The PDK used here is IHP SG13G2 with a modified .lib file: the timing, capacitance and power values were changed, while the .lef, .gds and wire RC files are unchanged. All results below are for the modified .lib, and differ from what the original PDK gives.

**src/rtl/shift_seq_pkg.sv**
```systemverilog
// Shared types and step constants for the multi-cycle shift sequencer.
package shift_seq_pkg;

  typedef enum logic [1:0] {
    OP_SLL = 2'b00,
    OP_SRL = 2'b01,
    OP_SRA = 2'b10,
    OP_ROR = 2'b11
  } op_t;

  typedef enum logic [1:0] {
    IDLE = 2'b00,
    RUN  = 2'b01,
    DONE = 2'b10
  } state_t;

  localparam int unsigned STEP_BIG   = 3;
  localparam int unsigned STEP_SMALL = 1;

endpackage

```
**src/rtl/shift_step.sv**
```systemverilog
// Combinational single-step shifter: shifts by STEP_BIG or STEP_SMALL.
// Rotate-right support is compiled in only with SHIFT_SEQ_ROTATE_EN.
module shift_step
  import shift_seq_pkg::*;
#(
  parameter int Nbits = 32
) (
  input  logic [Nbits-1:0] i_val,
  input  op_t              i_op,
  input  logic             i_big,
  output logic [Nbits-1:0] o_val
);

  logic [Nbits-1:0] w_sll;
  logic [Nbits-1:0] w_srl;
  logic [Nbits-1:0] w_sra;

  assign w_sll = i_big ? {i_val[Nbits-1-STEP_BIG:0], {STEP_BIG{1'b0}}}
                       : {i_val[Nbits-1-STEP_SMALL:0], {STEP_SMALL{1'b0}}};
  assign w_srl = i_big ? {{STEP_BIG{1'b0}}, i_val[Nbits-1:STEP_BIG]}
                       : {{STEP_SMALL{1'b0}}, i_val[Nbits-1:STEP_SMALL]};
  assign w_sra = i_big ? {{STEP_BIG{i_val[Nbits-1]}}, i_val[Nbits-1:STEP_BIG]}
                       : {{STEP_SMALL{i_val[Nbits-1]}}, i_val[Nbits-1:STEP_SMALL]};

`ifdef SHIFT_SEQ_ROTATE_EN
  logic [Nbits-1:0] w_ror;
  assign w_ror = i_big ? {i_val[STEP_BIG-1:0], i_val[Nbits-1:STEP_BIG]}
                       : {i_val[STEP_SMALL-1:0], i_val[Nbits-1:STEP_SMALL]};
`endif

  always_comb begin
    o_val = w_srl;
    case (i_op)
      OP_SLL:  o_val = w_sll;
      OP_SRA:  o_val = w_sra;
`ifdef SHIFT_SEQ_ROTATE_EN
      OP_ROR:  o_val = w_ror;
`endif
      default: o_val = w_srl;
    endcase
  end

endmodule

```
**src/rtl/shift_sequencer.sv**
```systemverilog
// Variable-amount shift controller sequencing 3-bit and 1-bit steps over
// valid/ready handshakes. Optional rotate via SHIFT_SEQ_ROTATE_EN.
module shift_sequencer
  import shift_seq_pkg::*;
#(
  parameter int Nbits   = 32,
  parameter int AmtBits = $clog2(Nbits)
) (
  input  logic               i_clk,
  input  logic               i_rst,
  input  logic               i_in_valid,
  output logic               o_in_ready,
  input  logic [Nbits-1:0]   i_in_data,
  input  logic [AmtBits-1:0] i_in_amt,
  input  logic [1:0]         i_in_op,
  output logic               o_out_valid,
  input  logic               i_out_ready,
  output logic [Nbits-1:0]   o_out_data,
  output logic               o_busy
);

  state_t             r_state;
  op_t                r_op;
  logic [Nbits-1:0]   r_work;
  logic [AmtBits-1:0] r_rem;
  logic               r_in_ready;
  logic               r_out_valid;
  logic [Nbits-1:0]   r_out_data;
  logic               r_busy;

  logic               w_big;
  logic [AmtBits-1:0] w_rem_next;
  logic [AmtBits-1:0] w_amt;
  logic [Nbits-1:0]   w_step;

  // Amounts beyond Nbits-1 are only reachable when Nbits is not a power of 2.
  assign w_amt = ({1'b0, i_in_amt} >= (AmtBits+1)'(Nbits)) ? AmtBits'(Nbits-1) : i_in_amt;

  assign w_big      = (r_rem >= AmtBits'(STEP_BIG));
  assign w_rem_next = r_rem - (w_big ? AmtBits'(STEP_BIG) : AmtBits'(STEP_SMALL));

  shift_step #(.Nbits(Nbits)) u_step (
    .i_val (r_work),
    .i_op  (r_op),
    .i_big (w_big),
    .o_val (w_step)
  );

  always_ff @(posedge i_clk or posedge i_rst) begin
    if (i_rst) begin
      r_state     <= IDLE;
      r_op        <= OP_SLL;
      r_work      <= '0;
      r_rem       <= '0;
      r_in_ready  <= 1'b1;
      r_out_valid <= 1'b0;
      r_out_data  <= '0;
      r_busy      <= 1'b0;
    end else begin
      case (r_state)
        IDLE: begin
          if (i_in_valid && r_in_ready) begin
            r_work     <= i_in_data;
            r_rem      <= w_amt;
            r_op       <= op_t'(i_in_op);
            r_in_ready <= 1'b0;
            r_busy     <= 1'b1;
            r_state    <= (w_amt == '0) ? DONE : RUN;
          end
        end
        RUN: begin
          r_work <= w_step;
          r_rem  <= w_rem_next;
          if (w_rem_next == '0) r_state <= DONE;
        end
        DONE: begin
          // First DONE cycle registers the result; it then holds until taken.
          if (!r_out_valid) begin
            r_out_valid <= 1'b1;
            r_out_data  <= r_work;
          end else if (i_out_ready) begin
            r_out_valid <= 1'b0;
            r_in_ready  <= 1'b1;
            r_busy      <= 1'b0;
            r_state     <= IDLE;
          end
        end
        default: r_state <= IDLE;
      endcase
    end
  end

  assign o_in_ready  = r_in_ready;
  assign o_out_valid = r_out_valid;
  assign o_out_data  = r_out_data;
  assign o_busy      = r_busy;

endmodule

```
**config.mk**
```make
export PLATFORM = ihp-sg13g2
export DESIGN_NAME = shift_sequencer
export DESIGN_NICKNAME = d
export VERILOG_FILES = /design/src/rtl/shift_seq_pkg.sv /design/src/rtl/shift_step.sv /design/src/rtl/shift_sequencer.sv
export SDC_FILE = /design/constraint.sdc
export NUM_CORES = 1
export LEC_CHECK = 0
export ABC_AREA = 1
export ABC_CLOCK_PERIOD_IN_PS = 1150
export BUFFER_PORTS_ARGS = -buffer_cell sg13g2_buf_2
export CORE_ASPECT_RATIO = 1.5
export CORE_UTILIZATION = 52
export DETAILED_ROUTE_END_ITERATION = 7
export LIB_FILES = /design/modified/sg13g2_stdcell_typ_1p20V_25C.lib
export PLACE_DENSITY = 0.85
export SLEW_MARGIN = 20
export SYNTH_ARGS = -nofsm -noshare
export SYNTH_HDL_FRONTEND = slang
export SYNTH_SLANG_ARGS = --single-unit
```
**constraint.sdc**
```tcl
create_clock -name i_clk -period 1.15 [get_ports i_clk]
set_input_delay 0.0575 -clock i_clk [delete_from_list [all_inputs] [get_ports i_clk]]
set_output_delay 0.0575 -clock i_clk [all_outputs]
set_load 0.05 [all_outputs]
```
**ihp-sg13g2_excerpts/config.mk**
```make
# Some lines of ihp-sg13g2/config.mk
# The design's config.mk overrides what is set with ?=.
export DONT_USE_CELLS += \
sg13g2_lgcp_1 \
sg13g2_sighold \
sg13g2_slgcp_1 \
sg13g2_dfrbp_2
export CORE_MARGIN ?= 17.5
export PLACE_DENSITY ?= 0.65
export MIN_ROUTING_LAYER    ?= Metal2
export MAX_ROUTING_LAYER    ?= Metal5
```
**ihp-sg13g2_excerpts/tech.lef**
```lef
# Some lines of ihp-sg13g2/lef/sg13g2_tech.lef
LAYER Metal2
  TYPE ROUTING ;
  DIRECTION VERTICAL ;
  PITCH 0.48 ;
  WIDTH 0.20 ;
END Metal2
LAYER Metal3
  TYPE ROUTING ;
  DIRECTION HORIZONTAL ;
  PITCH 0.42 ;
  WIDTH 0.20 ;
END Metal3
LAYER Metal4
  TYPE ROUTING ;
  DIRECTION VERTICAL ;
  PITCH 0.48 ;
  WIDTH 0.20 ;
END Metal4
LAYER Metal5
  TYPE ROUTING ;
  DIRECTION HORIZONTAL ;
  PITCH 0.42 ;
  WIDTH 0.20 ;
END Metal5
# Some lines of ihp-sg13g2/lef/sg13g2_stdcell.lef
SITE CoreSite
  CLASS CORE ;
  SIZE 0.48 BY 3.78 ;
END CoreSite
```
**ihp-sg13g2_excerpts/setRC.tcl**
```tcl
# Some lines of ihp-sg13g2/setRC.tcl
# kohm/um and pF/um, for estimates until the routed wires are extracted.
set_layer_rc -layer Metal2 -resistance 2.53519E-03 -capacitance 1.69121E-04
set_layer_rc -layer Metal3 -resistance 1.54329E-03 -capacitance 1.82832E-04
set_layer_rc -layer Metal4 -resistance 6.31424E-04 -capacitance 1.66454E-04
set_layer_rc -layer Metal5 -resistance 6.84051E-04 -capacitance 8.57431E-05
set_wire_rc -signal -resistance 2.07259E-03 -capacitance 1.73072E-04
set_wire_rc -clock -resistance 2.48603E-03 -capacitance 1.44812E-04
```
**ihp-sg13g2_excerpts/modified/cells.lib**
```liberty
/* Modified .lib (not the original IHP SG13G2 values) */
/* An excerpt, not the whole library; the values are the modified ones that the flow read. It holds,
   for a selection of cell families, the type with the most instances after synthesis (run 1). Some
   cells of the worst setup path after layout (run 1) are included. Delay tables are given for some
   arcs of that path, cut to the rows and columns near its slews and loads. The other tables are
   samples, cut to their first index points. Other cells, attributes and tables are omitted. */
/* /design/modified/sg13g2_stdcell_typ_1p20V_25C.lib (modified) */
library (sg13g2_stdcell_typ_1p20V_25C) {
  delay_model : table_lookup;
  capacitive_load_unit (1,pf);
  leakage_power_unit : "1pW";
  time_unit : "1ns";
  voltage_unit : "1V";
  nom_voltage : 1.2;
  power_lut_template (POWER_7x7ds1) {
    variable_1 : input_transition_time;
    variable_2 : total_output_net_capacitance;
  }
  lu_table_template (TIMING_DELAY_7x7ds1) {
    variable_1 : input_net_transition;
    variable_2 : total_output_net_capacitance;
  }
  power_lut_template (passive_POWER_7x1ds1) {
    variable_1 : input_transition_time;
  }
  cell (sg13g2_a21oi_1) {
    area : 9.072;
    cell_leakage_power : 130.504;
    pin (Y) {
      direction : "output";
      function : "!((A1*A2)+B1)";
      timing () {
        related_pin : "A1";
        timing_sense : negative_unate;
        timing_type : combinational;
        cell_fall (TIMING_DELAY_7x7ds1) {
          index_1 ("0.0186, 0.0966, 0.174");
          index_2 ("0.001, 0.0234, 0.039");
          values ( \
            "0.0264564, 0.0899656, 0.132863", \
            "0.0459838, 0.118112, 0.161397", \
            "0.0582004, 0.142868, 0.188561" \
          );
        }
      }
      internal_power () {
        related_pin : "B1";
        rise_power (POWER_7x7ds1) {
          index_1 ("0.0186, 0.0966, 0.174");
          index_2 ("0.001, 0.0234, 0.039");
          values ( \
            "0.00372608, 0.00446951, 0.00440093", \
            "0.00362731, 0.00405602, 0.00413582", \
            "0.00388318, 0.00392883, 0.00402769" \
          );
        }
      }
    }
    pin (A1) {
      direction : "input";
      capacitance : 0.00271253;
    }
    pin (A2) {
      direction : "input";
      capacitance : 0.00274454;
    }
    pin (B1) {
      direction : "input";
      capacitance : 0.00259046;
    }
  }
  cell (sg13g2_and2_1) {
    area : 9.072;
    cell_leakage_power : 107.336;
    pin (X) {
      direction : "output";
      function : "(A*B)";
      timing () {
        related_pin : "A";
        timing_sense : positive_unate;
        timing_type : combinational;
        cell_rise (TIMING_DELAY_7x7ds1) {
          index_1 ("0.0186, 0.0966");
          index_2 ("0.001, 0.0234");
          values ( \
            "0.0411044, 0.0837508", \
            "0.0610621, 0.104312" \
          );
        }
      }
    }
    pin (A) {
      direction : "input";
      capacitance : 0.00190692;
    }
    pin (B) {
      direction : "input";
      capacitance : 0.00190209;
    }
  }
  cell (sg13g2_buf_2) {
    area : 9.072;
    pin (X) {
      direction : "output";
      function : "A";
      timing () {
        related_pin : "A";
        timing_sense : positive_unate;
        timing_type : combinational;
        cell_rise (TIMING_DELAY_7x7ds1) {
          index_1 ("0.0966, 0.174");
          index_2 ("0.001, 0.0468");
          values ( \
            "0.0963137, 0.169665", \
            "0.121265, 0.196142" \
          );
        }
      }
    }
    pin (A) {
      direction : "input";
      capacitance : 0.00227876;
    }
  }
  cell (sg13g2_buf_8) {
    area : 23.5872;
    cell_leakage_power : 616.494;
    pin (X) {
      direction : "output";
      function : "A";
    }
    pin (A) {
      direction : "input";
      capacitance : 0.00745223;
    }
  }
  cell (sg13g2_dfrbpq_1) {
    area : 48.9888;
    cell_leakage_power : 541.147;
    pin (Q) {
      direction : "output";
      function : "IQ";
      timing () {
        related_pin : "CLK";
        timing_sense : non_unate;
        timing_type : rising_edge;
        cell_fall (TIMING_DELAY_7x7ds1) {
          index_1 ("0.0186, 0.0966");
          index_2 ("0.001, 0.0234");
          values ( \
            "0.100285, 0.135927", \
            "0.124731, 0.160454" \
          );
        }
      }
    }
    pin (CLK) {
      direction : "input";
      capacitance : 0.00216035;
      internal_power () {
        rise_power (passive_POWER_7x1ds1) {
          index_1 ("0.0186, 0.0966");
          values ( \
            "0.0181168, 0.0174832" \
          );
        }
      }
    }
    pin (D) {
      direction : "input";
      capacitance : 0.0011073;
    }
    pin (RESET_B) {
      direction : "input";
      capacitance : 0.00396759;
    }
    ff (IQ,IQN) {
      clear : "RESET_B'";
      clocked_on : "CLK";
      next_state : "D";
    }
  }
  cell (sg13g2_inv_1) {
    area : 5.4432;
    cell_leakage_power : 69.3035;
    pin (Y) {
      direction : "output";
      function : "!(A)";
      timing () {
        related_pin : "A";
        timing_sense : negative_unate;
        timing_type : combinational;
        cell_rise (TIMING_DELAY_7x7ds1) {
          index_1 ("0.0186, 0.0966, 0.174");
          index_2 ("0.001, 0.0234");
          values ( \
            "0.0158348, 0.0653706", \
            "0.0306717, 0.0980818", \
            "0.0380837, 0.123993" \
          );
        }
      }
    }
    pin (A) {
      direction : "input";
      capacitance : 0.00243733;
    }
  }
  cell (sg13g2_nand2_1) {
    area : 7.2576;
    cell_leakage_power : 67.4338;
    pin (Y) {
      direction : "output";
      function : "!(A*B)";
      timing () {
        related_pin : "B";
        timing_sense : negative_unate;
        timing_type : combinational;
        cell_rise (TIMING_DELAY_7x7ds1) {
          index_1 ("0.0186, 0.0966");
          index_2 ("0.001, 0.0234");
          values ( \
            "0.0259495, 0.0884323", \
            "0.0511919, 0.130804" \
          );
        }
      }
    }
    pin (A) {
      direction : "input";
      capacitance : 0.00213559;
    }
    pin (B) {
      direction : "input";
      capacitance : 0.00220381;
    }
  }
  cell (sg13g2_nor2_1) {
    area : 7.2576;
    cell_leakage_power : 56.388;
    pin (Y) {
      direction : "output";
      function : "!(A+B)";
      internal_power () {
        related_pin : "B";
        rise_power (POWER_7x7ds1) {
          index_1 ("0.0186, 0.0966");
          index_2 ("0.001, 0.0234");
          values ( \
            "0.00251203, 0.00298187", \
            "0.00241821, 0.00269703" \
          );
        }
      }
    }
    pin (A) {
      direction : "input";
      capacitance : 0.00243254;
    }
    pin (B) {
      direction : "input";
      capacitance : 0.00233525;
    }
  }
  cell (sg13g2_nor2b_2) {
    area : 12.7008;
    pin (Y) {
      direction : "output";
      function : "!(A+!B_N)";
      timing () {
        related_pin : "A";
        timing_sense : negative_unate;
        timing_type : combinational;
        cell_rise (TIMING_DELAY_7x7ds1) {
          index_1 ("0.0186, 0.0966, 0.174");
          index_2 ("0.001, 0.0468");
          values ( \
            "0.0313363, 0.170256", \
            "0.0523314, 0.206288", \
            "0.0629373, 0.240538" \
          );
        }
      }
    }
    pin (A) {
      direction : "input";
      capacitance : 0.00453732;
    }
    pin (B_N) {
      direction : "input";
      capacitance : 0.00214438;
    }
  }
  cell (sg13g2_o21ai_1) {
    area : 9.072;
    cell_leakage_power : 83.5824;
    pin (Y) {
      direction : "output";
      function : "!((A1+A2)*B1)";
      timing () {
        related_pin : "A1";
        timing_sense : negative_unate;
        timing_type : combinational;
        cell_rise (TIMING_DELAY_7x7ds1) {
          index_1 ("0.0186, 0.0966");
          index_2 ("0.001, 0.0234, 0.039");
          values ( \
            "0.0675099, 0.225863, 0.334294", \
            "0.0963018, 0.258592, 0.367309" \
          );
        }
      }
    }
    pin (A1) {
      direction : "input";
      capacitance : 0.00300068;
    }
    pin (A2) {
      direction : "input";
      capacitance : 0.00297313;
    }
    pin (B1) {
      direction : "input";
      capacitance : 0.00285657;
    }
  }
  cell (sg13g2_or2_1) {
    area : 9.072;
    cell_leakage_power : 79.2775;
    pin (X) {
      direction : "output";
      function : "(A+B)";
    }
    pin (A) {
      direction : "input";
      capacitance : 0.00212313;
    }
    pin (B) {
      direction : "input";
      capacitance : 0.00197552;
    }
  }
  cell (sg13g2_or3_1) {
    area : 12.7008;
    pin (X) {
      direction : "output";
      function : "(A+B+C)";
      timing () {
        related_pin : "B";
        timing_sense : positive_unate;
        timing_type : combinational;
        cell_fall (TIMING_DELAY_7x7ds1) {
          index_1 ("0.0186, 0.0966");
          index_2 ("0.001, 0.0234");
          values ( \
            "0.0755831, 0.119825", \
            "0.0922005, 0.136601" \
          );
        }
      }
    }
    pin (A) {
      direction : "input";
      capacitance : 0.00223104;
    }
    pin (B) {
      direction : "input";
      capacitance : 0.00217376;
    }
    pin (C) {
      direction : "input";
      capacitance : 0.00206665;
    }
  }
}
```
# results with the modified .lib
== After elaboration in Yosys (flattened, before gate mapping) ==
Cells that the tools add are included.

* Flip-flop bits (word level): 76
* Input port bits: 43
* Output and inout bits: 35
* Word-level logic and storage cells: 58

* Add/sub/neg operators: 1
* Order comparisons: 1
* Equal/unequal tests: 8
* Mux-type cells: 25
* Bitwise logic cells: 1
* Reduce and logical (&&, ||, !) cells: 13

{| class="wikitable"
|+ Operator list
! operator !! number
|-
| case mux 32 bit (2 select lines) || 2
|-
| 2-to-1 mux 32 bit || 2
|-
| 2-to-1 mux 31 bit || 1
|-
| 2-to-1 mux 30 bit || 1
|-
| 2-to-1 mux 2 bit || 6
|-
| logical NOT 5 bit || 2
|-
| inequality test 2 bit, second input constant || 5
|-
| case mux 5 bit (2 select lines) || 1
|-
| 2-to-1 mux 1 bit || 8
|-
| AND reduction 4 bit || 2
|-
| case mux 2 bit (3 select lines) || 1
|-
| AND reduction 2 bit || 3
|-
| greater-or-equal comparator 5 x 2 -> 1 bit, second input constant || 1
|-
| 2-to-1 mux 5 bit || 1
|-
| subtractor 5 x 2 -> 5 bit || 1
|-
| equality test 2 bit, second input constant || 2
|-
| logical NOT 2 bit || 2
|-
| case mux 1 bit (2 select lines) || 2
|-
| nonzero test 2 bit || 2
|-
| AND reduction 3 bit || 1
|-
| equality test 2 x 1 -> 1 bit, second input constant || 1
|-
| logical AND 1 bit || 1
|-
| inverter 1 bit || 1
|}

== Depth between registers and ports, before layout ==
Gate-level depths: netlist (run 1).

* Depth after elaboration: 6
* Depth in mapped cells: 10
* Mapped depth without buffers: 8

== Cells and area by module ==
A second synthesis (run 1) with hierarchy kept.

* Cells, all modules: 546
* Area total of the unflattened synthesis: 8117.4 um2

{| class="wikitable"
|+ By module, submodules not included
! module !! instances !! cells an instance !! area each (um2) !! seq. area each (um2)
|-
| shift_sequencer || 1 || 373 || 6457.4 || 3723.1
|-
| shift_step || 1 || 173 || 1660.1 || 0.0
|}

== Worst setup path after synthesis (run 1) ==
Ideal clock, no wire load.

* Kind: register -> register
* Start: reg r_rem[0]
* End: reg r_work[4]
* Library setup time: 0.075 ns
* Data arrival time: 0.727 ns
* Setup slack: 0.348 ns
* Cell stages (with the launch flop): 11
* Buffers on the path: 4
* Period minus slack after synthesis: 0.802 ns
* Path through: dfrbpq_1 -> nand2_2 -> buf_8 -> nor2b_2 -> buf_8 -> buf_16 -> buf_16 -> a21oi_2 -> nand2_2 -> a22oi_1 -> inv_1

* Longest elaborated chain between the ends: 4

{| class="wikitable"
|+ RTL lines
! element !! line !! text
|-
| start, declared || shift_sequencer.sv:25 || <nowiki>logic [AmtBits-1:0] r_rem;</nowiki>
|-
| start signal, assigned || shift_sequencer.sv:64 || <nowiki>r_rem <= w_amt;</nowiki>
|-
| start signal, assigned || shift_sequencer.sv:73 || <nowiki>r_rem <= w_rem_next;</nowiki>
|-
| greater-or-equal comparator 5 x 2 -> 1 bit * || shift_sequencer.sv:39 || <nowiki>assign w_big = (r_rem >= AmtBits'(STEP_BIG));</nowiki>
|-
| 2-to-1 mux 31 bit (tied with other cells) || shift_step.sv:20 || <nowiki>assign w_srl = i_big ? {{STEP_BIG{1'b0}}, i_val[Nbits-1:STEP_BIG]}</nowiki>
|-
| case mux 32 bit (2 select lines) * || shift_step.sv:33 || <nowiki>case (i_op)</nowiki>
|-
| case mux 32 bit (2 select lines) * || shift_sequencer.sv:60 || <nowiki>case (r_state)</nowiki>
|-
| end signal, assigned || shift_sequencer.sv:63 || <nowiki>r_work <= i_in_data;</nowiki>
|-
| end signal, assigned || shift_sequencer.sv:72 || <nowiki>r_work <= w_step;</nowiki>
|-
| end, declared || shift_sequencer.sv:24 || <nowiki>logic [Nbits-1:0] r_work;</nowiki>
|}

Every way passes the cells marked *; elsewhere a longest branch is shown, timed or not.
A chain may end at the register's enable or synchronous reset.

== Worst setup path after layout (run 1) ==
* Start: reg r_rem[2]
* End: reg r_work[23]

Same word-level chain as after synthesis.

== The excerpt's cells in the synthesized netlist (run 1) ==
{| class="wikitable"
|+ Cells by type
! cell type !! number !! total area (um2)
|-
| a21oi_1 || 142 || 1288.2
|-
| inv_1 || 103 || 560.6
|-
| nor2_1 || 93 || 675.0
|-
| dfrbpq_1 || 76 || 3723.1
|-
| nand2_1 || 44 || 319.3
|-
| buf_8 || 14 || 330.2
|-
| buf_2 || 11 || 99.8
|-
| o21ai_1 || 3 || 27.2
|-
| or2_1 || 3 || 27.2
|-
| and2_1 || 2 || 18.1
|-
| nor2b_2 || 1 || 12.7
|-
| or3_1 || 1 || 12.7
|-
| other types (16) || 128 || 1672.6
|-
| all cells || 621 || 8766.9
|}

== Cell delays on the worst setup path of the routed design (run 1) ==
Extracted parasitics: loads include the wires, and delays are computed at the effective capacitance, not at the whole load.

* Kind: register -> register
* Launch clock arrival: 0.2944 ns

{| class="wikitable"
|+ Arcs
! cell type !! arc !! edges !! wire delay to the input (ns) !! input slew (ns) !! fanout !! output load (pF) !! cell delay (ns) !! output arrival (ns)
|-
| dfrbpq_1 || CLK -> Q || rise -> fall || 0.0000 || 0.0276 || 5 || 0.0173 || 0.1289 || 0.4233
|-
| or3_1 || B -> X || fall -> fall || 0.0002 || 0.0396 || 5 || 0.0223 || 0.1220 || 0.5455
|-
| nor2b_2 || A -> Y || fall -> rise || 0.0003 || 0.0565 || 5 || 0.0207 || 0.1041 || 0.6499
|-
| buf_2 || A -> X || rise -> rise || 0.0004 || 0.1059 || 8 || 0.0301 || 0.1456 || 0.7960
|-
| buf_1 || A -> X || rise -> rise || 0.0009 || 0.0745 || 7 || 0.0272 || 0.1548 || 0.9516
|-
| nand2_1 || A -> Y || rise -> fall || 0.0002 || 0.1206 || 2 || 0.0092 || 0.0985 || 1.0503
|-
| nand2_1 || B -> Y || fall -> rise || 0.0001 || 0.0761 || 1 || 0.0103 || 0.0756 || 1.1260
|-
| a21oi_1 || A1 -> Y || rise -> fall || 0.0002 || 0.0610 || 1 || 0.0057 || 0.0513 || 1.1774
|-
| a21oi_1 || A1 -> Y || fall -> rise || 0.0001 || 0.0467 || 1 || 0.0021 || 0.0422 || 1.2197
|}

* Data arrival time: 1.2197 ns
* Data required time: 1.3568 ns
* Setup slack: 0.1371 ns

# results with the modified .lib
==> results.md, run 1 <==
- Outcome: finished with violations
- Failing checks: max-fanout violations
- PD cells: 1793 mW/mm2
- Fin. Hold Viols: 0
- Fill cell count: 840
- Critical path origin: r_rem[2]$_DFFE_PP0P_
- Area occupied by multi-input gates: ~0.0037 mm2
- Metal3 WL post-DR: 7471 um
- Critical path endpoint category: flip-flop
- FF-to-FF End: r_work[23]$_DFFE_PP0P_
- Die Ht: 194.0 um
- Total gr overflow: 0
- I/O pin total: between 70 and 80
- Vias after detailed routing: 4750
- Syn Inst Count: around 620
- I/O Buffers: 77
- Fin crit period: ~1000 ps
- Area share of the largest cell type after synthesis: 0.4247
- Max-slew violations: 0
- Slew margin rel.: 0.9018
- Gr usage total: 0.1009
- Core Region: between 0.015 and 0.02 mm2
- Max capacitance violation total: 0
- Maximum clock rate: 0.9872 GHz
- Largest net degree at the start of global routing: 17
- Worst Reg2Reg Path Length in Cells: 8
- Tap cells: 0
- Share of cells above drive strength 1: 0.2417
- Most frequent cells in the layout: a21oi_1 (142), inv_1 (103), nor2_1 (93)
- Vias per cell: between 6 and 7
- Antenna cell count: 0
- Vias in the first global route: 4699
- Metal4 Wirelength: 1542 um
- Worst Max-Slew Pin Slew: about 250 ps
- CTS buffer count: 17
- Reg area: between 0.003 and 0.004 mm2
- Critical path arrival: roughly 1200 ps
- Synth area leaders: dfrbpq_1 (42%), a21oi_1 (15%), nor2_1 (7.7%)
- Endpoint, Worst Hold: r_work[26]$_DFFE_PP0P_
- Worst clock skew: approximately 18 ps
- WHS Path Cells: 4
- # rows: 41
- Sequential fraction of the synthesis area: 0.4247
- RSZ-0062 raised after global routing: false
- Pre-CTS setup slack: between 150 and 200 ps
- CTS Buffer Depth: 2
- Final period util: 0.8808
- Nets: roughly 830
- Net Count, Synth: about 660
- Starting Density: 0.5357
- Max-fanout violation count: 1
- Commonest non-fill, non-tap cell in the layout: a21oi_1
- Critical path class: flip-flop to flip-flop
- CTS tree: done
- Drt total wl: ~19000 um
- R2R Path Start: r_rem[2]$_DFFE_PP0P_
- Clock slew seen by the registers of the worst setup and hold paths: 30 ps
- Global-route wire length before repair: 30720 um
- Syn Area/Cell: between 10 and 15 um2
- TritonCTS Sinks: 76
- Post-route DRC: 0
- Endpoints failing setup: 0
- Flop-to-flop setup slack: 140 ps
- Placer congestion estimate: slightly above 0.5
- Crit Path Max Fanout: 8
- CTS H-Tree Depth: 4
- Dominant cell type by area after synthesis: dfrbpq_1
- Yosys synthesis warning count: 1
- 1st-iter DRT viols: 405
- Worst Setup Slack, final: 137.1 ps
- DRT Metal2 WL: around 10000 um
- ANT nets after route: 0
- Hold Startpoint: i_in_data[26]
- HP Class: input port to flip-flop
- Syn Std Cell Area: 0.008767 mm2
- Worst Path Required: ~1400 ps
- DP HPWL: about 15000 um
- Die area: approximately 0.027 mm2
- Initial antenna violation count: 0
- Setup TNS: 0 ps
- FF+latch count, synth: 76
- Pleak: 351.3 nW
- Clk Latency, worst-skew pair: 300 ps
- Synth cell types: 28
- CTS root buf: buf_8
- Maximum VDD drop: ~17 mV
- CP Launch Type: flip-flop
- Post-cts resize count: 0
- Area Overhead vs Synth: 21.32%
- DR WL/cell: 24.49 um
- Die X-Extent: about 140 um
- TritonRoute pass-1 iters: 4
## final cells by class
cell class / count / share of cell area
flip-flops and latches: 76 / 0.3501
multi-input cells: 398 / 0.3499
repair buffers: 184 / 0.1701
clock buffers: 21 / 0.07387
inverters: 107 / 0.05612
## worst max-delay path by stage
stage | to | slack [ps] | cells past startpoint
final | r_work[23]$_DFFE_PP0P_ | 140 | 8
after global routing | r_work[23]$_DFFE_PP0P_ | 10 | 8
after CTS | r_work[23]$_DFFE_PP0P_ | 190 | 8
after detailed placement | r_work[10]$_DFFE_PP0P_ | 200 | 9
after global placement | r_work[10]$_DFFE_PP0P_ | 210 | 9
after floorplan | o_busy$_DFFE_PP0P_ | 210 | 1
## metrics by stage
step,hold slack (ps),power [mW],std cells,area [um2],util
after floorplan,137.6,14.93,621,8767,-
after global placement,175.7,15.95,730,9279,0.5670
after detailed placement,187.1,16.20,730,9279,0.5670
after CTS,3.714,19.03,786,10640,0.6499
after global routing,5.886,20.01,786,10640,0.6499
final,13.18,19.07,786,10640,0.6499
## cells by family after synthesis
group           after synthesis  share of synthesized area
buf+inv                     147                     0.1509
simple gates                193                     0.1803
flops                        76                     0.4247
compound gates              205                     0.2442
## power by group
| group | internal, mW | switching (mW) |
|---|---|---|
| sequential | 8.96 | 0.593 |
| clock | 1.95 | 0.765 |
| combinational | 2.64 | 4.16 |
| total | 13.5 | 5.52 |
## repair_timing
action | CTS | global route
hold buffers | 35 | 0
endpoints found under the hold margin | 36 | 0
setup buffers | 0 | 0
## worst max-delay path, stage by stage (launching register included)
cell,delay [ps]
dfrbpq_1,130
or3_1,120
nor2b_2,100
buf_2,150
buf_1,150
nand2_1,100
nand2_1,80
a21oi_1,50
a21oi_1,40
## registers in the layout, indices dropped and copies added (netlist names)
register	cells
o_in_ready	1
r_state	2
o_out_data	32
r_op	2
o_busy	1
r_work	32
r_rem	5
o_out_valid	1
## layer usage
layer   share of wire  track usage  vias to the layer above
Metal5              0            0                        -
Metal4          0.080      0.01246                        0
Metal3           0.39       0.1360                      221
Metal2           0.53       0.2733                     2163
Metal1              -            -                     2366
## synth_stat cells
master    instances
a21o_1            9
a21oi_1         142
a21oi_2          43
a22oi_1           8
and2_1            2
and3_1            1
buf_1             2
buf_16            3
buf_2            11
buf_4            10
buf_8            14
dfrbpq_1         76
inv_1           103
inv_2             2
inv_4             2
nand2_1          44
nand2_2          22
nand2b_1          4
nand3_1           3
nand4_1           1
nor2_1           93
nor2_2           13
nor2b_1           4
nor2b_2           1
nor4_1            1
o21ai_1           3
or2_1             3
or3_1             1
Power figures use the tool's default switching activity.
==> run 2: changes to the inputs <==
--- a/config.mk
+++ b/config.mk
@@ -12,6 +12,7 @@
 export CORE_UTILIZATION = 52
 export DETAILED_ROUTE_END_ITERATION = 7
 export LIB_FILES = /design/modified/sg13g2_stdcell_typ_1p20V_25C.lib
+export MAX_ROUTING_LAYER = Metal4
 export PLACE_DENSITY = 0.85
 export SLEW_MARGIN = 20
 export SYNTH_ARGS = -nofsm -noshare
# results with the modified .lib
==> run 2 against run 1 <==
Effect of this change: critical path type unchanged; sequential power about the same; clock power about the same; combinational power about the same; total power about the same; the run still ends with max-fanout violations unresolved; flip-flop and latch count unchanged; die area unchanged; setup slack worse by 14 ps; core utilization up 0.10 points; hold slack about the same; critical endpoint unchanged; wire length up 0.29%; via count up 1.5%; critical path depth unchanged.
==> results.md, run 2 (same netlist as run 1, synthesis figures left out) <==
- Maximum clock rate: a little under 1 GHz
- Worst Max-Slew Pin Slew: around 250 ps
- RSZ-0062 raised after global routing: false
- Critical path endpoint category: flip-flop
- CTS H-Tree Depth: 4
- ANT nets after route: 0
- CP max-delay cell: buf_1
- 1st-iter DRT viols: about 410
- Vias after detailed routing: 4819
- Global-route wire length before repair: a little over 30000 um
- Placer congestion estimate: between 0.6 and 0.7
- Max-slew violations: 0
- HP Class: input port to async pin
- Layout Utilization: 0.6509
- I/O pin total: between 70 and 80
- Reg area: approximately 0.0037 mm2
- Gr usage total: 0.1403
- Maximum VDD drop: 17.14 mV
- Worst Reg2Reg Path Length in Cells: 8
- Comb pwr share: 0.357
- Worst clock skew: 7.451 ps
- Fin cells: between 700 and 800
- Total gr overflow: 0
- CP Capture Point: r_work[23]$_DFFE_PP0P_
- Vias per cell: 6.123
- Hold buffers post-CTS: 35
- Post-cts resize count: 0
- Fin crit period: 1027 ps
- Slew margin rel.: 0.9019
- Die area: between 0.02 and 0.03 mm2
- Die Ht: between 150 and 200 um
- TritonRoute pass-1 iters: 4
- Max capacitance violation total: 0
- Crit Path Max Fanout: 8
- Share of cells above drive strength 1: 0.2414
- Outcome: finished with violations
- CTS root buf: buf_8
- Fin. Hold Viols: 0
- Antenna cell count: 0
- Critical path arrival: approximately 1200 ps
- DP HPWL: between 10000 and 15000 um
- Critical path origin: r_rem[2]$_DFFE_PP0P_
- Most frequent cells in the layout: a21oi_1 (142), inv_1 (103), nor2_1 (93)
- TritonCTS Sinks: 76
- Commonest non-fill, non-tap cell in the layout: a21oi_1
- CP Launch Type: flip-flop
- Clk Latency, worst-skew pair: 290 ps
- WP depth: 8
- Pint: 13.55 mW
- Nets: 828
- Setup TNS: 0 ps
- Largest net degree at the start of global routing: 17
- Tap cells: 0
- Worst Setup Slack, final: ~120 ps
- R2R Path Start: r_rem[2]$_DFFE_PP0P_
- Critical path class: flip-flop to flip-flop
- CTS Buffer Depth: 2
- Pre-CTS setup slack: roughly 200 ps
- Starting Density: 0.5357
- Bufs and invs on worst path: 2
- Failing checks: max-fanout violations
- PD cells: 1790 mW/mm2
- CP peak stage delay: approximately 160 ps
- Final period util: 0.8931
- # rows: just over 40
- Fill cell count: roughly 840
- Clk pwr share: 0.142
- Pleak: ~350 nW
- Max-fanout violation count: 1
- Area Overhead vs Synth: 21.50%
- Tot Pwr: ~19 mW
- Post-route DRC: 0
- Largest delay share family, worst path: simple AND/OR/NAND/NOR gates
- Vias in the first global route: 4748
- Placed Instances: between 700 and 800
- Initial antenna violation count: 0
- CTS tree: done
- Flop-to-flop setup slack: between 100 and 150 ps
- Post-CTS Setup Bufs: 0
- I/O Buffers: 77
- FF-to-FF End: r_work[23]$_DFFE_PP0P_
- Drt total wl: ~19000 um
- Worst Path Required: roughly 1400 ps
- DR WL/cell: between 20 and 25 um
- Net Sw Power: between 5 and 6 mW
- Core Region: roughly 0.016 mm2
- Clock slew seen by the registers of the worst setup and hold paths: 30 ps
- Sequential share of power: 0.501
- Endpoints failing setup: 0
- Crit path cell chain: or3_1, nor2b_2, buf_2, buf_1, nand2_1, nand2_1, a21oi_1, a21oi_1
- Sw frac: 0.2896
- Die X-Extent: 141.0 um
- CTS buffer count: 17
- Area occupied by multi-input gates: between 0.003 and 0.004 mm2
[run 2: cell count changes in the layout (fill, tap and decap cells not counted), sizes merged]
cell / previous run / this run
dlygate4sd3: 35 / 36
[run 2: layout make-up]
type / count / share of cell area
timing repair buffer: 185 / 0.1714
multi-input combinational: 398 / 0.3493
inverter: 107 / 0.05604
clock buffer: 21 / 0.07375
sequential: 76 / 0.3495
[run 2: worst min-delay path by stage]
stage | cells past startpoint | end
6_report | 2 | r_work[23]$_DFFE_PP0P_
2_1_floorplan | 2 | r_op[0]$_DFFE_PP0P_
3_3_place_gp | 2 | r_rem[3]$_DFFE_PP0P_
4_1_cts | 4 | r_work[26]$_DFFE_PP0P_
5_1_grt | 2 | r_work[23]$_DFFE_PP0P_
3_5_place_dp | 2 | r_rem[3]$_DFFE_PP0P_
[run 2: stage by stage]
step | instance area [um2] | hold slack [ps]
after floorplan | 8767 | 137.6
after global placement | 9279 | 175.7
after detailed placement | 9279 | 187.1
after CTS | 10640 | 3.714
after global routing | 10650 | 17.13
final | 10650 | 13.32
[run 2: power groups by stage]
stage                     registers, mW  clock network, mW  logic, mW
after floorplan                    10.4                  0       4.57
after global placement             9.55                  0       6.40
after detailed placement           9.59                  0       6.60
after CTS                          9.55               2.75       6.73
after global routing               9.68               2.84       7.49
final                              9.56               2.71       6.80
[run 2: per-layer routing]
metal	vias to the layer above	routed length, um	global-route usage	share of wire
Metal2	2206	10120	0.2738	0.52
Metal3	243	7569	0.1357	0.39
Metal5	-	0	-	0
Metal4	0	1615	0.01263	0.084
Metal1	2370	-	-	-
==> run 3: changes to the inputs <==
--- a/config.mk
+++ b/config.mk
@@ -8,12 +8,14 @@
 export ABC_AREA = 1
 export ABC_CLOCK_PERIOD_IN_PS = 1150
 export BUFFER_PORTS_ARGS = -buffer_cell sg13g2_buf_2
+export CELL_PAD_IN_SITES_DETAIL_PLACEMENT = 1
+export CELL_PAD_IN_SITES_GLOBAL_PLACEMENT = 2
 export CORE_ASPECT_RATIO = 1.5
-export CORE_UTILIZATION = 52
+export CORE_UTILIZATION = 37
 export DETAILED_ROUTE_END_ITERATION = 7
 export LIB_FILES = /design/modified/sg13g2_stdcell_typ_1p20V_25C.lib
 export MAX_ROUTING_LAYER = Metal4
-export PLACE_DENSITY = 0.85
+export PLACE_DENSITY = 0.92
 export SLEW_MARGIN = 20
 export SYNTH_ARGS = -nofsm -noshare
 export SYNTH_HDL_FRONTEND = slang
# results with the modified .lib
==> run 3 against run 2 <==
Effect of this change: the run still ends with max-fanout violations unresolved; count of clock-buffer cells in the layout stayed put; critical endpoint is now r_work[29]$_DFFE_PP0P_; largest power group unchanged; setup slack got worse by 12 ps; final area shrank 0.43%; critical path type unchanged; final cell count fell by 0.38%; flip-flop and latch count is the same; total power up 0.78%; wire length up 11%; clock power is 1% higher; hold slack better by 5.3 ps; sequential share of layout area grew 0.15 points; global-route usage is 2.8 points lower.
==> results.md, run 3 (same netlist as run 1, synthesis figures left out) <==
- TritonCTS Sinks: 76
- PD cells: around 1800 mW/mm2
- CTS tree: done
- Tot Pwr: 19.22 mW
- # rows: between 40 and 50
- Crit path cell chain: or3_1, nor2b_2, buf_2, buf_1, nand2_1, nand2_1, a21oi_1, a21oi_1
- Worst clock skew: roughly 3.9 ps
- CP max-delay cell: buf_2
- Metal4 Wirelength: about 700 um
- Pleak: between 500 and 600 nW
- DR WL/cell: roughly 27 um
- CTS H-Tree Depth: 4
- Core Region: about 0.023 mm2
- Max Used Layer: Metal4
- Max-fanout violation count: 1
- Sw frac: 0.2959
- RSZ-0062 raised after global routing: false
- Design area: between 0.01 and 0.015 mm2
- I/O pin total: 78
- Area Overhead vs Synth: 20.99%
- Endpoints failing setup: 0
- Clk pwr share: 0.143
- Tap cells: 0
- Gr usage total: 0.1119
- CTS buffer count: 17
- ANT nets after route: 0
- Metal3 WL post-DR: between 8000 and 9000 um
- Most frequent cells in the layout: a21oi_1 (142), inv_1 (103), nor2_1 (93)
- Pre-CTS setup slack: roughly 140 ps
- Global-route wire length before repair: about 33000 um
- Fin. Hold Viols: 0
- Vias in the first global route: between 4000 and 5000
- Hold buffers post-CTS: 34
- Total gr overflow: 0
- Slew margin rel.: 0.9050
- Initial antenna violation count: 0
- Pint: between 10 and 15 mW
- I/O Buffers: 77
- Die X-Extent: between 150 and 200 um
- Layout Utilization: 0.4571
- Setup TNS: 0 ps
- Largest delay share family, worst path: simple AND/OR/NAND/NOR gates
- Failing checks: max-fanout violations
- R2R Path Start: r_rem[2]$_DFFE_PP0P_
- Clk Latency, worst-skew pair: roughly 290 ps
- CTS root buf: buf_8
- Maximum clock rate: ~0.96 GHz
- Outcome: finished with violations
- Post-DP Area: around 0.009 mm2
- Comb pwr share: 0.359
- Worst Path Required: 1360 ps
- Max-slew violations: 0
- Die Ht: about 220 um
- Final period util: 0.9035
- FF-to-FF End: r_work[29]$_DFFE_PP0P_
- Die area: 0.03592 mm2
- Sequential share of power: 0.498
- Drt total wl: approximately 21000 um
- Fill cell count: about 1700
- HP Class: input port to flip-flop
- Critical path class: flip-flop to flip-flop
- Worst Reg2Reg Path Length in Cells: 8
- Nets: slightly above 800
- Antenna cell count: 0
- Clock slew seen by the registers of the worst setup and hold paths: about 30 ps
- CP peak stage delay: approximately 160 ps
- Post-CTS Setup Bufs: 0
- CP Launch Type: flip-flop
- Worst Setup Slack, final: around 110 ps
- Reg area: roughly 0.0037 mm2
- Critical path endpoint category: flip-flop
- Max capacitance violation total: 0
- Maximum VDD drop: approximately 16 mV
- TritonRoute pass-1 iters: 6
- DRT Metal2 WL: roughly 12000 um
- Share of cells above drive strength 1: 0.2385
- Commonest non-fill, non-tap cell in the layout: a21oi_1
- Post-route DRC: 0
- Fin crit period: 1039 ps
- Worst Max-Slew Pin Slew: between 200 and 250 ps
- Post-cts resize count: 0
- DP HPWL: between 15000 and 20000 um
- Starting Density: 0.3778
- Area occupied by multi-input gates: about 0.0037 mm2
- Bufs and invs on worst path: 2
- WHS Path Cells: 4
- Hold Startpoint: i_in_data[18]
- Vias after detailed routing: 4635
- Crit Path Max Fanout: 7
- Largest net degree at the start of global routing: 17
- Endpoint, Worst Hold: r_work[18]$_DFFE_PP0P_
- CTS Buffer Depth: 2
- 1st-iter DRT viols: approximately 250
- Net Sw Power: ~5.7 mW
- Vias per cell: slightly below 6
- Placer congestion estimate: 0.5958
- Critical path arrival: ~1300 ps
- Flop-to-flop setup slack: about 110 ps
[run 3: cell types whose count changed in the layout (fill, tap and decap cells not counted)]
cell	before	now
buf_1	63	65
buf_2	90	87
dlygate4sd3_1	36	34
[run 3: worst max-delay path by stage]
| stage | startpoint | end | slack [ps] | cells past startpoint |
|---|---|---|---|---|
| 5_1_grt | r_rem[2]$_DFFE_PP0P_ | r_work[29]$_DFFE_PP0P_ | 50 | 9 |
| 6_report | r_rem[2]$_DFFE_PP0P_ | r_work[29]$_DFFE_PP0P_ | 110 | 8 |
| 4_1_cts | r_rem[2]$_DFFE_PP0P_ | r_work[29]$_DFFE_PP0P_ | 100 | 8 |
| 3_5_place_dp | r_rem[2]$_DFFE_PP0P_ | r_work[9]$_DFFE_PP0P_ | 140 | 8 |
| 2_1_floorplan | i_rst | o_busy$_DFFE_PP0P_ | 210 | 1 |
| 3_3_place_gp | i_in_valid | r_work[26]$_DFFE_PP0P_ | 180 | 9 |
[run 3: area by class of cell]
class                      instances  share of cell area
clock buffer                      21             0.07407
multi-input combinational        398              0.3508
sequential                        76              0.3510
timing repair buffer             182              0.1678
inverter                         107             0.05628
[run 3: per-stage QoR]
stage / hold slack, ps / instances
after floorplan: 137.6 / 621
after global placement: 173.0 / 729
after detailed placement: 194.9 / 729
after CTS: 9.165 / 784
after global routing: 4.315 / 784
final: 18.62 / 784
[run 3: worst min-delay path: stages]
cell and delay (ps):
buf_2 60, a21oi_1 40, nor2b_1 80, a21oi_2 30
[run 3: power by group through the flow]
| stage | Clock (mW) | Combinational (mW) | Sequential [mW] |
|---|---|---|---|
| 2_1_floorplan | 0 | 4.57 | 10.4 |
| 3_3_place_gp | 0 | 6.54 | 9.57 |
| 3_5_place_dp | 0 | 6.77 | 9.62 |
| 4_1_cts | 2.78 | 6.93 | 9.59 |
| 5_1_grt | 2.86 | 7.58 | 9.70 |
| 6_report | 2.75 | 6.90 | 9.58 |
[run 3: metal layers]
metal	up-vias	GRT usage
Metal3	119	0.1136
Metal2	2149	0.2216
Metal5	-	-
Metal1	2367	-
Metal4	0	0
